$ cat config.mk
export PLATFORM = asap7
export DESIGN_NAME = guess_seq_ctrl
export DESIGN_NICKNAME = d
export VERILOG_FILES = /design/src/rtl/guess_seq_ctrl.sv
export SDC_FILE = /design/constraint.sdc
export NUM_CORES = 1
export LEC_CHECK = 0
export ABC_AREA = 1
export BUFFER_PORTS_ARGS = -buffer_cell BUFx2_ASAP7_75t_R
export CORE_ASPECT_RATIO = 0.5
export CORE_MARGIN = 1
export CORE_UTILIZATION = 40
export CORNER = TC
export DETAILED_ROUTE_END_ITERATION = 8
export GPL_ROUTABILITY_DRIVEN = 0
export PLACE_DENSITY = 0.7
export SYNTH_ARGS = -nofsm -noshare
export SYNTH_HDL_FRONTEND = slang
export SYNTH_SLANG_ARGS = --single-unit
$ cat constraint.sdc
# times in ps, capacitances in fF
create_clock -name clk -period 352 [get_ports clk]
set_input_delay 52.8 -clock clk [delete_from_list [all_inputs] [get_ports clk]]
set_output_delay 52.8 -clock clk [all_outputs]
set_load 5 [all_outputs]
$ cat src/rtl/guess_seq_ctrl.sv
// Round sequencer for the number-guess game: debounced enter, one compare per
// press over a start/done handshake, result flags, attempt count, win/lose stop.
//
// state    | meaning
// IDLE     | waiting for a debounced press
// ISSUE    | one-cycle compare request with the latched guess
// WAIT_CMP | waiting for comparator done, bounded by CMP_TIMEOUT
// UPDATE   | load flags, strobe LEDs, consume one attempt
// WON      | terminal: last result was equal
// LOST     | terminal: attempts exhausted without a match
module guess_seq_ctrl #(
  parameter int MAX_ATTEMPTS    = 7,
  parameter int DEBOUNCE_CYCLES = 500000,
  parameter int CMP_TIMEOUT     = 15
) (
  input  logic       clk,
  input  logic       reset,
  input  logic       i_enter,
  input  logic [7:0] i_guess,
  output logic       o_cmp_start,
  output logic [7:0] o_cmp_guess,
  input  logic       i_cmp_done,
  input  logic [1:0] i_cmp_result,
  output logic       o_under,
  output logic       o_over,
  output logic       o_equal,
  output logic       o_update_leds,
  output logic [3:0] o_remaining_attempts,
  output logic       o_cmp_err,
  output logic       o_busy,
  output logic       o_game_over
);

  localparam int DW = $clog2(DEBOUNCE_CYCLES + 1);
  localparam int TW = $clog2(CMP_TIMEOUT + 1);
  localparam logic [1:0] RES_UNDER = 2'b00;
  localparam logic [1:0] RES_OVER  = 2'b01;
  localparam logic [1:0] RES_EQUAL = 2'b10;
  localparam logic [1:0] RES_BAD   = 2'b11;

  typedef enum logic [2:0] {
    IDLE, ISSUE, WAIT_CMP, UPDATE, WON, LOST
  } state_t;

  state_t          state, state_nxt;
  logic            enter_meta, enter_sync, enter_db, enter_db_q;
  logic [DW-1:0]   db_cnt;
  logic [TW-1:0]   cmp_timer;
  logic [1:0]      result_q;
  logic [3:0]      attempts_dec;
  logic            press_evt;
  logic            latch_guess, load_timer, set_err, capture, do_update;

  // Debounce down-counter reloads while the synced level matches the accepted one.
  always_ff @(posedge clk or negedge reset) begin
    if (!reset) begin
      enter_meta <= 1'b0;
      enter_sync <= 1'b0;
      enter_db   <= 1'b0;
      enter_db_q <= 1'b0;
      db_cnt     <= '0;
    end else begin
      enter_meta <= i_enter;
      enter_sync <= enter_meta;
      enter_db_q <= enter_db;
      if (enter_sync == enter_db) begin
        db_cnt <= DW'(DEBOUNCE_CYCLES - 1);
      end else if (db_cnt == '0) begin
        enter_db <= enter_sync;
      end else begin
        db_cnt <= db_cnt - 1'b1;
      end
    end
  end

  assign press_evt    = enter_db & ~enter_db_q;
  assign attempts_dec = (o_remaining_attempts == 4'd0) ? 4'd0 : o_remaining_attempts - 4'd1;

  always_ff @(posedge clk or negedge reset) begin
    if (!reset) state <= IDLE;
    else        state <= state_nxt;
  end

  always_comb begin
    state_nxt   = state;
    latch_guess = 1'b0;
    load_timer  = 1'b0;
    set_err     = 1'b0;
    capture     = 1'b0;
    do_update   = 1'b0;
    case (state)
      IDLE: begin
        if (press_evt) begin
          latch_guess = 1'b1;
          state_nxt   = ISSUE;
        end
      end
      ISSUE: begin
        load_timer = 1'b1;
        state_nxt  = WAIT_CMP;
      end
      WAIT_CMP: begin
        if (i_cmp_done) begin
          if (i_cmp_result == RES_BAD) begin
            set_err   = 1'b1;
            state_nxt = IDLE;
          end else begin
            capture   = 1'b1;
            state_nxt = UPDATE;
          end
        end else if (cmp_timer == '0) begin
          set_err   = 1'b1;
          state_nxt = IDLE;
        end
      end
      UPDATE: begin
        do_update = 1'b1;
        if (result_q == RES_EQUAL)     state_nxt = WON;
        else if (attempts_dec == 4'd0) state_nxt = LOST;
        else                           state_nxt = IDLE;
      end
      WON:     state_nxt = WON;
      LOST:    state_nxt = LOST;
      default: state_nxt = IDLE;
    endcase
  end

  always_ff @(posedge clk or negedge reset) begin
    if (!reset) begin
      o_cmp_guess          <= 8'd0;
      o_cmp_err            <= 1'b0;
      o_under              <= 1'b0;
      o_over               <= 1'b0;
      o_equal              <= 1'b0;
      o_update_leds        <= 1'b0;
      o_remaining_attempts <= 4'(MAX_ATTEMPTS);
      cmp_timer            <= '0;
      result_q             <= 2'b00;
    end else begin
      o_update_leds <= 1'b0;
      if (latch_guess) begin
        o_cmp_guess <= i_guess;
        o_cmp_err   <= 1'b0;
      end
      if (set_err) o_cmp_err <= 1'b1;
      if (load_timer) cmp_timer <= TW'(CMP_TIMEOUT - 1);
      else if (state == WAIT_CMP && cmp_timer != '0) cmp_timer <= cmp_timer - 1'b1;
      if (capture) result_q <= i_cmp_result;
      if (do_update) begin
        o_under              <= (result_q == RES_UNDER);
        o_over               <= (result_q == RES_OVER);
        o_equal              <= (result_q == RES_EQUAL);
        o_update_leds        <= 1'b1;
        o_remaining_attempts <= attempts_dec;
      end
    end
  end

  assign o_cmp_start = (state == ISSUE);
  assign o_busy      = (state == ISSUE) || (state == WAIT_CMP);
  assign o_game_over = (state == WON) || (state == LOST);

endmodule

$ cat asap7_excerpts/config.mk
# From asap7/config.mk (excerpt)
# The design's config.mk overrides what is set with ?=.
export DONT_USE_CELLS          = *x1p*_ASAP7* *xp*_ASAP7*
export DONT_USE_CELLS          += SDF* ICG*
export IO_PLACER_H             ?= M4
export IO_PLACER_V             ?= M5
export PLACE_DENSITY ?= 0.60
export MIN_ROUTING_LAYER       ?= M2
export MIN_CLK_ROUTING_LAYER   ?= M4
export MAX_ROUTING_LAYER       ?= M7
$ cat asap7_excerpts/tech.lef
# From asap7/lef/asap7_tech_1x_201209.lef (excerpt)
LAYER M2
  TYPE ROUTING ;
  DIRECTION HORIZONTAL ;
  WIDTH 0.018 ;
  PITCH 0.045 0.036 ;
END M2
LAYER M3
  TYPE ROUTING ;
  DIRECTION VERTICAL ;
  PITCH 0.036 ;
  WIDTH 0.018 ;
END M3
LAYER M4
  TYPE ROUTING ;
  DIRECTION HORIZONTAL ;
  PITCH 0.048 ;
  WIDTH 0.024 ;
END M4
LAYER M5
  TYPE ROUTING ;
  DIRECTION VERTICAL ;
  PITCH 0.048 ;
  WIDTH 0.024 ;
END M5
LAYER M6
  TYPE ROUTING ;
  DIRECTION HORIZONTAL ;
  PITCH 0.064 ;
  WIDTH 0.032 ;
END M6
LAYER M7
  TYPE ROUTING ;
  DIRECTION VERTICAL ;
  PITCH 0.064 ;
  WIDTH 0.032 ;
  TYPE ROUTING ;
  DIRECTION VERTICAL ;
END M7
# From asap7/lef/asap7sc7p5t_28_R_1x_220121a.lef (excerpt)
SITE asap7sc7p5t
  CLASS CORE ;
  SIZE 0.054 BY 0.270 ;
END asap7sc7p5t
$ cat asap7_excerpts/setRC.tcl
# From asap7/setRC.tcl (excerpt)
# kohm/um and fF/um, for estimates until the routed wires are extracted.
set_layer_rc -layer M2 -resistance 4.62311E-02 -capacitance 1.84542E-01
set_layer_rc -layer M3 -resistance 3.63251E-02 -capacitance 1.53955E-01
set_layer_rc -layer M4 -resistance 2.03083E-02 -capacitance 1.89434E-01
set_layer_rc -layer M5 -resistance 1.93005E-02 -capacitance 1.71593E-01
set_layer_rc -layer M6 -resistance 1.18619E-02 -capacitance 1.76146E-01
set_layer_rc -layer M7 -resistance 1.25311E-02 -capacitance 1.47030E-01
set_wire_rc -signal -resistance 3.23151E-02 -capacitance 1.73323E-01
set_wire_rc -clock -resistance 5.13971E-02 -capacitance 1.44549E-01
$ cat asap7_excerpts/cells.lib
/* Excerpt of the cell library that the flow read, with its values unchanged. It holds, for a
   selection of cell families, the type with the most instances after synthesis of the first run.
   Some cells of the worst setup path after layout of the first run are included. Delay tables are
   given for some arcs of that path, cut to the rows and columns near its slews and loads. All files
   have the units and conditions of the first. Other cells, attributes and tables are omitted. */
/* asap7/lib/NLDM/asap7sc7p5t_AO_RVT_TT_nldm_211120.lib.gz */
library (asap7sc7p5t_AO_RVT_TT_nldm_211120) {
  delay_model : table_lookup;
  capacitive_load_unit (1,ff);
  leakage_power_unit : "1pW";
  time_unit : "1ps";
  voltage_unit : "1V";
  input_threshold_pct_fall : 50;
  input_threshold_pct_rise : 50;
  nom_temperature : 25;
  nom_voltage : 0.7;
  output_threshold_pct_fall : 50;
  output_threshold_pct_rise : 50;
  slew_lower_threshold_pct_fall : 10;
  slew_lower_threshold_pct_rise : 10;
  slew_upper_threshold_pct_fall : 90;
  slew_upper_threshold_pct_rise : 90;
  operating_conditions (PVT_0P7V_25C) {
    process : 1;
    temperature : 25;
    voltage : 0.7;
  }
  cell (AO21x1_ASAP7_75t_R) {
    area : 0.08748;
    leakage_power () {
      value : 121.333;
    }
    pin (Y) {
      direction : output;
      function : "(A1 * A2) + (B)";
    }
    pin (A1) {
      direction : input;
      capacitance : 0.556025;
    }
    pin (A2) {
      direction : input;
      capacitance : 0.57002;
    }
    pin (B) {
      direction : input;
      capacitance : 0.570737;
    }
  }
}
/* asap7/lib/NLDM/asap7sc7p5t_INVBUF_RVT_TT_nldm_220122.lib.gz */
library (asap7sc7p5t_INVBUF_RVT_TT_nldm_211120) {
  lu_table_template (delay_template_7x7_x1) {
    variable_1 : input_net_transition;
    variable_2 : total_output_net_capacitance;
  }
  cell (BUFx2_ASAP7_75t_R) {
    area : 0.0729;
    pin (Y) {
      direction : output;
      function : "A";
      timing () {
        related_pin : "A";
        timing_sense : positive_unate;
        timing_type : combinational;
        cell_rise (delay_template_7x7_x1) {
          index_1 ("20, 40");
          index_2 ("1.44, 2.88, 5.76, 11.52");
          values ( \
            "22.2077, 25.515, 31.5351, 43.0399", \
            "27.6291, 31.04, 37.1229, 48.6769" \
          );
        }
      }
    }
    pin (A) {
      direction : input;
      capacitance : 0.534279;
    }
  }
  cell (INVx1_ASAP7_75t_R) {
    area : 0.04374;
    leakage_power () {
      value : 51.1588;
    }
    pin (Y) {
      direction : output;
      function : "!A";
      timing () {
        related_pin : "A";
        timing_sense : negative_unate;
        timing_type : combinational;
        cell_fall (delay_template_7x7_x1) {
          index_1 ("40, 80");
          index_2 ("2.88, 5.76");
          values ( \
            "24.5832, 35.049", \
            "33.1966, 47.1425" \
          );
        }
      }
    }
    pin (A) {
      direction : input;
      capacitance : 0.619928;
    }
  }
}
/* asap7/lib/NLDM/asap7sc7p5t_SEQ_RVT_TT_nldm_220123.lib */
library (asap7sc7p5t_SEQ_RVT_TT_nldm_220123) {
  lu_table_template (delay_template_7x7) {
    variable_1 : input_net_transition;
    variable_2 : total_output_net_capacitance;
  }
  cell (DFFASRHQNx1_ASAP7_75t_R) {
    area : 0.37908;
    leakage_power () {
      value : 288.555;
    }
    pin (QN) {
      direction : output;
      function : "IQN";
      timing () {
        related_pin : "CLK";
        timing_sense : non_unate;
        timing_type : rising_edge;
        cell_fall (delay_template_7x7) {
          index_1 ("20, 40, 80");
          index_2 ("1.44, 2.88");
          values ( \
            "63.2169, 72.3062", \
            "68.8819, 77.9739", \
            "77.1001, 86.1947" \
          );
        }
      }
    }
    pin (CLK) {
      direction : input;
      capacitance : 0.462899;
    }
    pin (D) {
      direction : input;
      capacitance : 0.561679;
    }
    pin (RESETN) {
      direction : input;
      capacitance : 0.73979;
    }
    pin (SETN) {
      direction : input;
      capacitance : 1.07945;
    }
    ff (IQN,IQNN) {
      clear : "!SETN";
      clocked_on : "CLK";
      next_state : "!D";
      preset : "!RESETN";
    }
  }
}
/* asap7/lib/NLDM/asap7sc7p5t_SIMPLE_RVT_TT_nldm_211120.lib.gz */
library (asap7sc7p5t_SIMPLE_RVT_TT_nldm_211120) {
  lu_table_template (delay_template_7x7_x1) {
    variable_1 : input_net_transition;
    variable_2 : total_output_net_capacitance;
  }
  cell (AND3x1_ASAP7_75t_R) {
    area : 0.08748;
    leakage_power () {
      value : 100.76;
    }
    pin (Y) {
      direction : output;
      function : "(A * B * C)";
      timing () {
        related_pin : "A";
        timing_sense : positive_unate;
        timing_type : combinational;
        cell_rise (delay_template_7x7_x1) {
          index_1 ("20, 40");
          index_2 ("2.88, 5.76, 11.52");
          values ( \
            "36.242, 48.0587, 70.9473", \
            "41.3084, 53.1461, 75.9972" \
          );
        }
      }
    }
    pin (A) {
      direction : input;
      capacitance : 0.589755;
    }
    pin (B) {
      direction : input;
      capacitance : 0.553015;
    }
    pin (C) {
      direction : input;
      capacitance : 0.55229;
    }
  }
  cell (NAND2x1_ASAP7_75t_R) {
    area : 0.08748;
    leakage_power () {
      value : 91.2355;
    }
    pin (Y) {
      direction : output;
      function : "(!A) + (!B)";
      timing () {
        related_pin : "A";
        timing_sense : negative_unate;
        timing_type : combinational;
        cell_rise (delay_template_7x7_x1) {
          index_1 ("20, 40, 80");
          index_2 ("0.72, 1.44, 2.88");
          values ( \
            "15.7507, 18.7545, 24.5881", \
            "21.3315, 25.3203, 32.1452", \
            "29.1912, 34.8475, 43.9521" \
          );
        }
      }
    }
    pin (A) {
      direction : input;
      capacitance : 0.990183;
    }
    pin (B) {
      direction : input;
      capacitance : 0.990331;
    }
  }
}
* The excerpt's cells in the synthesized netlist of the first run
** Cells by type
- INVx1 :: count 51, total area 2.231 sq um
- DFFASRHQNx1 :: count 49, total area 18.575 sq um
- AND3x1 :: count 25, total area 2.187 sq um
- AO21x1 :: count 25, total area 2.187 sq um
- NAND2x1 :: count 23, total area 2.012 sq um
- BUFx2 :: count 4, total area 0.292 sq um
- other types (20) :: count 88, total area 10.016 sq um
- total :: count 265, total area 37.500 sq um

* Worst setup path after layout of the first run, arc by arc
Loads are pin plus wire capacitance. Wire resistance can move a delay away from a plain table lookup.
** Launch
- Path kind :: register to output
- Launch clock arrival :: 58.2 ps
** Arc by arc
- DFFASRHQNx1 :: timing arc CLK -> QN, transitions rise -> fall, wire delay to the input 0.0 ps, slew at the input 27.7 ps, output load 2.80 fF, cell delay 73.8 ps, arrival at the output 132.0 ps
- INVx1 :: timing arc A -> Y, transitions fall -> rise, wire delay to the input 0.3 ps, slew at the input 37.9 ps, output load 2.34 fF, cell delay 24.7 ps, arrival at the output 156.9 ps
- AND3x1 :: timing arc A -> Y, transitions rise -> rise, wire delay to the input 0.1 ps, slew at the input 29.8 ps, output load 3.80 fF, cell delay 42.3 ps, arrival at the output 199.3 ps
- INVx1 :: timing arc A -> Y, transitions rise -> fall, wire delay to the input 0.5 ps, slew at the input 40.8 ps, output load 4.89 fF, cell delay 31.9 ps, arrival at the output 231.7 ps
- NAND2x1 :: timing arc A -> Y, transitions fall -> rise, wire delay to the input 0.4 ps, slew at the input 42.1 ps, output load 0.63 fF, cell delay 21.2 ps, arrival at the output 253.4 ps
- BUFx2 :: timing arc A -> Y, transitions rise -> rise, wire delay to the input 0.0 ps, slew at the input 20.5 ps, output load 5.14 fF, cell delay 30.2 ps, arrival at the output 283.6 ps
** At the end point
- Arrival :: 284.0 ps
- Data required time :: 299.2 ps
- Slack :: 15.2 ps

==> metrics, run 1 <==
core area around 92 µm²; WS Path Type flip-flop to output port; Slew Limit Fails 0; worst-path fanout max 4; TritonCTS clock tree done; Layout area overhead 17.0%; Initial Util 0.407; die area 139 µm²; Critical Path Sink Type output port; TritonRoute pass-1 iters 4; Mapped Cells approximately 270; routed vias between 2000 and 2500; Syn. warnings 1; Multi-input gate area between 15 and 20 µm²; area share of the leading cell type in the synthesized netlist 0.495; Worst setup SP type flip-flop; Achievable Freq between 2 and 3 GHz; DRC 0; Reg clk slew, reported paths between 20 and 30 ps; Post-synth ARST share 1.00; Worst path slowest cell DFFASRHQNx1; total placed cells including tap cells 392; commonest cells in the netlist 51 x INVx1, 49 x DFFASRHQNx1, 25 x AND3x1, 25 x AO21x1, 23 x NAND2x1; Most used DFF post-synth DFFASRHQNx1; share of cells above drive strength 1 0.229; Setup crit end o_busy; Synth Register Bits a little under 50; # port buffers 33; unrepaired setup endpoints after global routing false; Final Hold Vio Count 0; area leader, netlist DFFASRHQNx1; grt total ovfl 0; Fillers between 400 and 500; Hold WS around 9.5 ps; Skew-Pair Late Insertion Delay just under 60 ps; largest net degree at the start of global routing 38; IO Pins 34; cell with the most instances after synthesis INVx1; ant diodes 0; post-CTS setup buffer count 0; max_cap viols 0; Worst R2R End db_cnt[6]; Critical Path RT 299 ps; Reg2Reg Launch Point db_cnt[0]; Worst R2R Setup Slack slightly above 50 ps; final setup vio count 0; post-synthesis sequential area ratio 0.495; nets@finish roughly 360; CP Launch Point state[1]; Crit path largest cell delay around 74 ps; number of clock buffers inserted by TritonCTS 5; Placed Area 43.1 µm²; total negative slack 0 ps; clk_skew 3.34 ps; Routed WL per cell roughly 1.5 µm; Cell Chain, Critical Path INVx1 -> AND3x1 -> INVx1 -> NAND2x1 -> BUFx2; Final Instance Count excl. Fillers 400; Site Rows 25; Cell Area, Synth 37.5 µm²; number of global-route vias before repair approximately 2300; minimum clock period around 340 ps; synthesized area per cell around 0.14 µm²; H-tree depth 2; Die Wd ~16 µm; register area between 15 and 20 µm²; Die Ht approximately 9 µm; library cells used by synthesis 26; Worst Reg-to-Reg Cells 7; Max VDD drop ~2.7 mV; post-DR vias/cell between 6 and 7; relative slew slack 0.490; largest cells by area after synthesis DFFASRHQNx1 50%, INVx1 5.9%, AND3x1 5.8%; Antenna Nets Post-Route 0; final wirelength a little over 600 µm; CTS sink cnt 49; Worst Path Arrival approximately 280 ps; PD cells slightly below 9000 nW/µm²; hold depth 2; first-pass GRT wire length between 1000 and 1500 µm; CTS Root Cell BUFx4; Pleak around 0.031 µW; Design Area, Final roughly 44 µm²; GRT Total Usage 0.0580; CP dominant cell by count INVx1; status finished clean; final cycle utilization of the critical path 0.957; DRT iter0 DRCs 34; Worst Tran Pin Value between 150 and 200 ps; worst hold path type primary input to flip-flop; fin util 0.476; DP HPWL ~470 µm; Max Root-Sink Buffers 2
## kinds of logic after synthesis
group,synth area share
AO/OA/AOI/OAI,0.158
XOR/XNOR,0.0342
buffers and inverters,0.0727
flip-flops,0.495
other,0.00117
AND/OR/NAND/NOR,0.238
## sequential cells by signal, indices dropped and copies added, names as in the netlist, 2 cells and up
register              cells
result_q                  2
db_cnt                   19
cmp_timer                 4
o_remaining_attempts      4
o_cmp_guess               8
state                     3
## per-stage QoR
stage | worst slack (ps) | total power, µW
after floorplan | 83.1 | 281
after global placement | 61.5 | 304
after detailed placement | 52.7 | 306
after CTS | 14.6 | 388
after global routing | 4.84 | 399
final | 15.2 | 384
## layout make-up
cell class,count,area share
clock buffers,5,0.0116
tie cells,49,0.0488
well taps,50,0.0332
multi-input cells,158,0.368
flip-flops and latches,49,0.423
inverters,52,0.0522
repair buffers,35,0.0585
clock inverters,2,0.00432
## worst min-delay path by stage
stage / from / to / slack [ps]
after global routing: i_enter / enter_meta / 6
final: i_enter / enter_meta / 9
after detailed placement: enter_meta / enter_sync / 47
after floorplan: reset / o_remaining_attempts[0] / 26
after global placement: enter_meta / enter_sync / 48
after CTS: i_enter / enter_meta / 8
## placed cells by master (no fill, tap or decap), drive strengths merged, types with 2 or more instances in the layout
master	instances
AND3	26
DFFASRHQN	49
NAND3	3
NOR3	2
AND2	8
AOI21	6
XNOR2	4
AOI211	3
XOR2	4
AO21	25
INV	54
OAI21	8
OR3	3
NOR2	23
OA21	13
NAND2	27
TIEHI	49
BUF	40
## power breakdown
group	switching (µW)	internal (µW)	leakage (µW)
Combinational	83.5	53.4	0.0224
Clock	53.8	29.2	0.000827
Sequential	16.7	148	0.00810
## metal layers
metal  track usage  share of wire  up-vias  wire length (µm)
M1               -              -      955                 -
M2           0.123           0.40     1326               244
M3           0.117           0.49       99               305
M4          0.0202          0.063       35                39
M5          0.0222          0.045        0                28
M6               0              0        0                 0
M7               0              0        -                 0
## repair_timing
action / 4_1_cts / 5_1_grt
hold buffers: 1 / 0
endpoints found under the hold margin: 1 / 0
resized for setup: 0 / 0
## worst max-delay path: cells and delay by family, from the launching register on
kind | cells | cell delay [ps]
buffers and inverters | 3 | 87
flip-flops | 1 | 74
AND/OR/NAND/NOR | 2 | 64
Power figures use the tool's default switching activity.
==> run 2: changes to the inputs <==
- MAX_ROUTING_LAYER: default -> M5
==> run 2 against run 1 <==
Compared with the run above:
- worst setup slack gained 2.5 ps
- first-iteration DRC count is 32% lower
- via count rose by 1.7%
- core utilization is 0.079 points higher
- final area up 0.17%
- sequential cell count unchanged
- register-to-register slack worse by 2 ps
- non-clock buffer count did not move
==> metrics, run 2 (same netlist as run 1, synthesis figures left out) <==
Die Wd 15.7 µm (unchanged); DP HPWL 483 µm (+1.7%); Worst Path Arrival 281 ps (-3 ps); worst hold path type primary input to flip-flop; Worst R2R End db_cnt[6]; final wirelength 633 µm (+2.6%); hold endpoint enter_meta; GRT Total Usage 0.0780 (+0.0200); Worst Tran Pin Value 192 ps (+28.9 ps); final cycle utilization of the critical path 0.950 (-0.00714); IO Pins 34 (unchanged); Critical Path Sink Type output port; TritonRoute pass-1 iters 4 (unchanged); total negative slack 0 ps (unchanged); grt total ovfl 0 (unchanged); WS Path Type flip-flop to output port; Largest register FFs 19 (unchanged); minimum clock period 334 ps (-2.51 ps); Die Ht 8.85 µm (unchanged); ant diodes 0 (unchanged); final setup vio count 0 (unchanged); post-CTS setup buffer count 0 (unchanged); post-DR vias/cell 6.13 (+1.5%); Slew Limit Fails 0 (unchanged); most frequent cells in the layout 51 x INVx1, 49 x DFFASRHQNx1, 49 x TIEHIx1, 34 x BUFx2; Pleak 0.0314 µW (+0.25%); Worst R2R Setup Slack 49 ps (-2 ps); Skew-Pair Late Insertion Delay 60 ps (about the same); routed wl M3 327 µm (+7.2%); clk_skew 4.46 ps (+1.11 ps); Largest regs db_cnt (19), o_cmp_guess (8); Design Area, Final 44.0 µm² (+0.17%); Critical Path RT 299 ps (about the same); Reg2Reg Launch Point db_cnt[0]; routed vias 2457 (+1.7%); Reg clk slew, reported paths 30 ps (+2 ps); Achievable Freq 2.99 GHz (+0.75%); Antenna Nets Post-Route 0 (unchanged); CTS sink cnt 49 (unchanged); number of global-route vias before repair 2461 (+5.7%); worst-path fanout max 4 (unchanged); Post-CTS Resized 0 (unchanged); CP Launch Point state[1]; Worst Min Path Start i_enter; Reg with most FFs db_cnt; first-pass GRT wire length 1080 µm (+3.5%); Max Used Layer M5; die area 139 µm² (unchanged); Routed WL per cell 1.58 µm (+2.3%); H-tree depth 2 (unchanged); M2 WL 239 µm (-2.0%); Placed Area 43.1 µm² (unchanged); PD cells 8850 nW/µm² (+1.0%); number of clock buffers inserted by TritonCTS 5 (unchanged); Site Rows 25 (unchanged); Worst Reg-to-Reg Cells 7 (unchanged); max_cap viols 0 (unchanged); Max Root-Sink Buffers 2 (unchanged); relative slew slack 0.400 (-0.0904); commonest non-fill, non-tap cell in the layout INVx1; DRC 0 (unchanged); M4 wire len 33 µm (-15%); TritonCTS clock tree done; Worst setup SP type flip-flop; hold depth 2 (unchanged); CTS Root Cell BUFx4; core area 92.2 µm² (unchanged); nets@finish 364 (unchanged); Initial Util 0.407 (unchanged); # port buffers 33 (unchanged); status finished clean; Layout area overhead 17.2%; largest net degree at the start of global routing 44 (+16%); unrepaired setup endpoints after global routing false; share of cells above drive strength 1 0.231 (+0.00220); Final Hold Vio Count 0 (unchanged); DRT iter0 DRCs 23 (-32%); Max VDD drop 2.95 mV (+7.7%)
[run 2: how the worst max path moves through the flow]
stage                       to
floorplan           db_cnt[10]
global placement    db_cnt[15]
detailed placement  db_cnt[15]
CTS                     o_busy
global route            o_busy
finish                  o_busy
[run 2: worst max-delay path, stage by stage (launching register included)]
cell and delay, ps:
DFFASRHQNx1 73, INVx1 26, AND3x1 41, INVx1 30
NAND2x1 21, BUFx2 30
[run 2: area by class of cell]
cell class | count | area, µm²
clock inverter | 3 | 0.262
fill | 469 | 48.3
sequential | 49 | 18.6
inverter | 52 | 2.29
timing repair buffer | 35 | 2.57
clock buffer | 5 | 0.510
multi-input combinational | 158 | 16.2
tap | 50 | 1.46
tie | 49 | 2.14
[run 2: what timing repair did]
action / in CTS / in global routing
endpoints found under the setup margin: 0 / 0
hold endpoints to repair: 1 / 0
hold buffers: 1 / 0
[run 2: where the power goes]
group	leakage, µW	internal [µW]	switching, µW	total (µW)
Sequential	0.00810	148	16.9	165
Clock	0.000904	30.3	56.2	86.6
Combinational	0.0224	53.3	84.4	138
Total	0.0314	231	158	389
[run 2: metrics by stage]
stage,setup WS (ps),instances,util,hold WS (ps),total power (µW)
global route,5.76,401,0.477,3.84,404
detailed placement,52.0,392,0.468,48.6,306
floorplan,83.1,313,-,26.1,281
CTS,15.0,401,0.477,6.07,392
finish,17.7,401,0.477,7.32,389
global placement,61.7,392,0.468,47.4,304
[run 2: metal layers]
metal	GRT usage	vias to the layer above
M4	0.0191	40
M1	-	956
M3	0.126	98
M6	-	0
M5	0.0253	0
M7	-	-
M2	0.123	1363
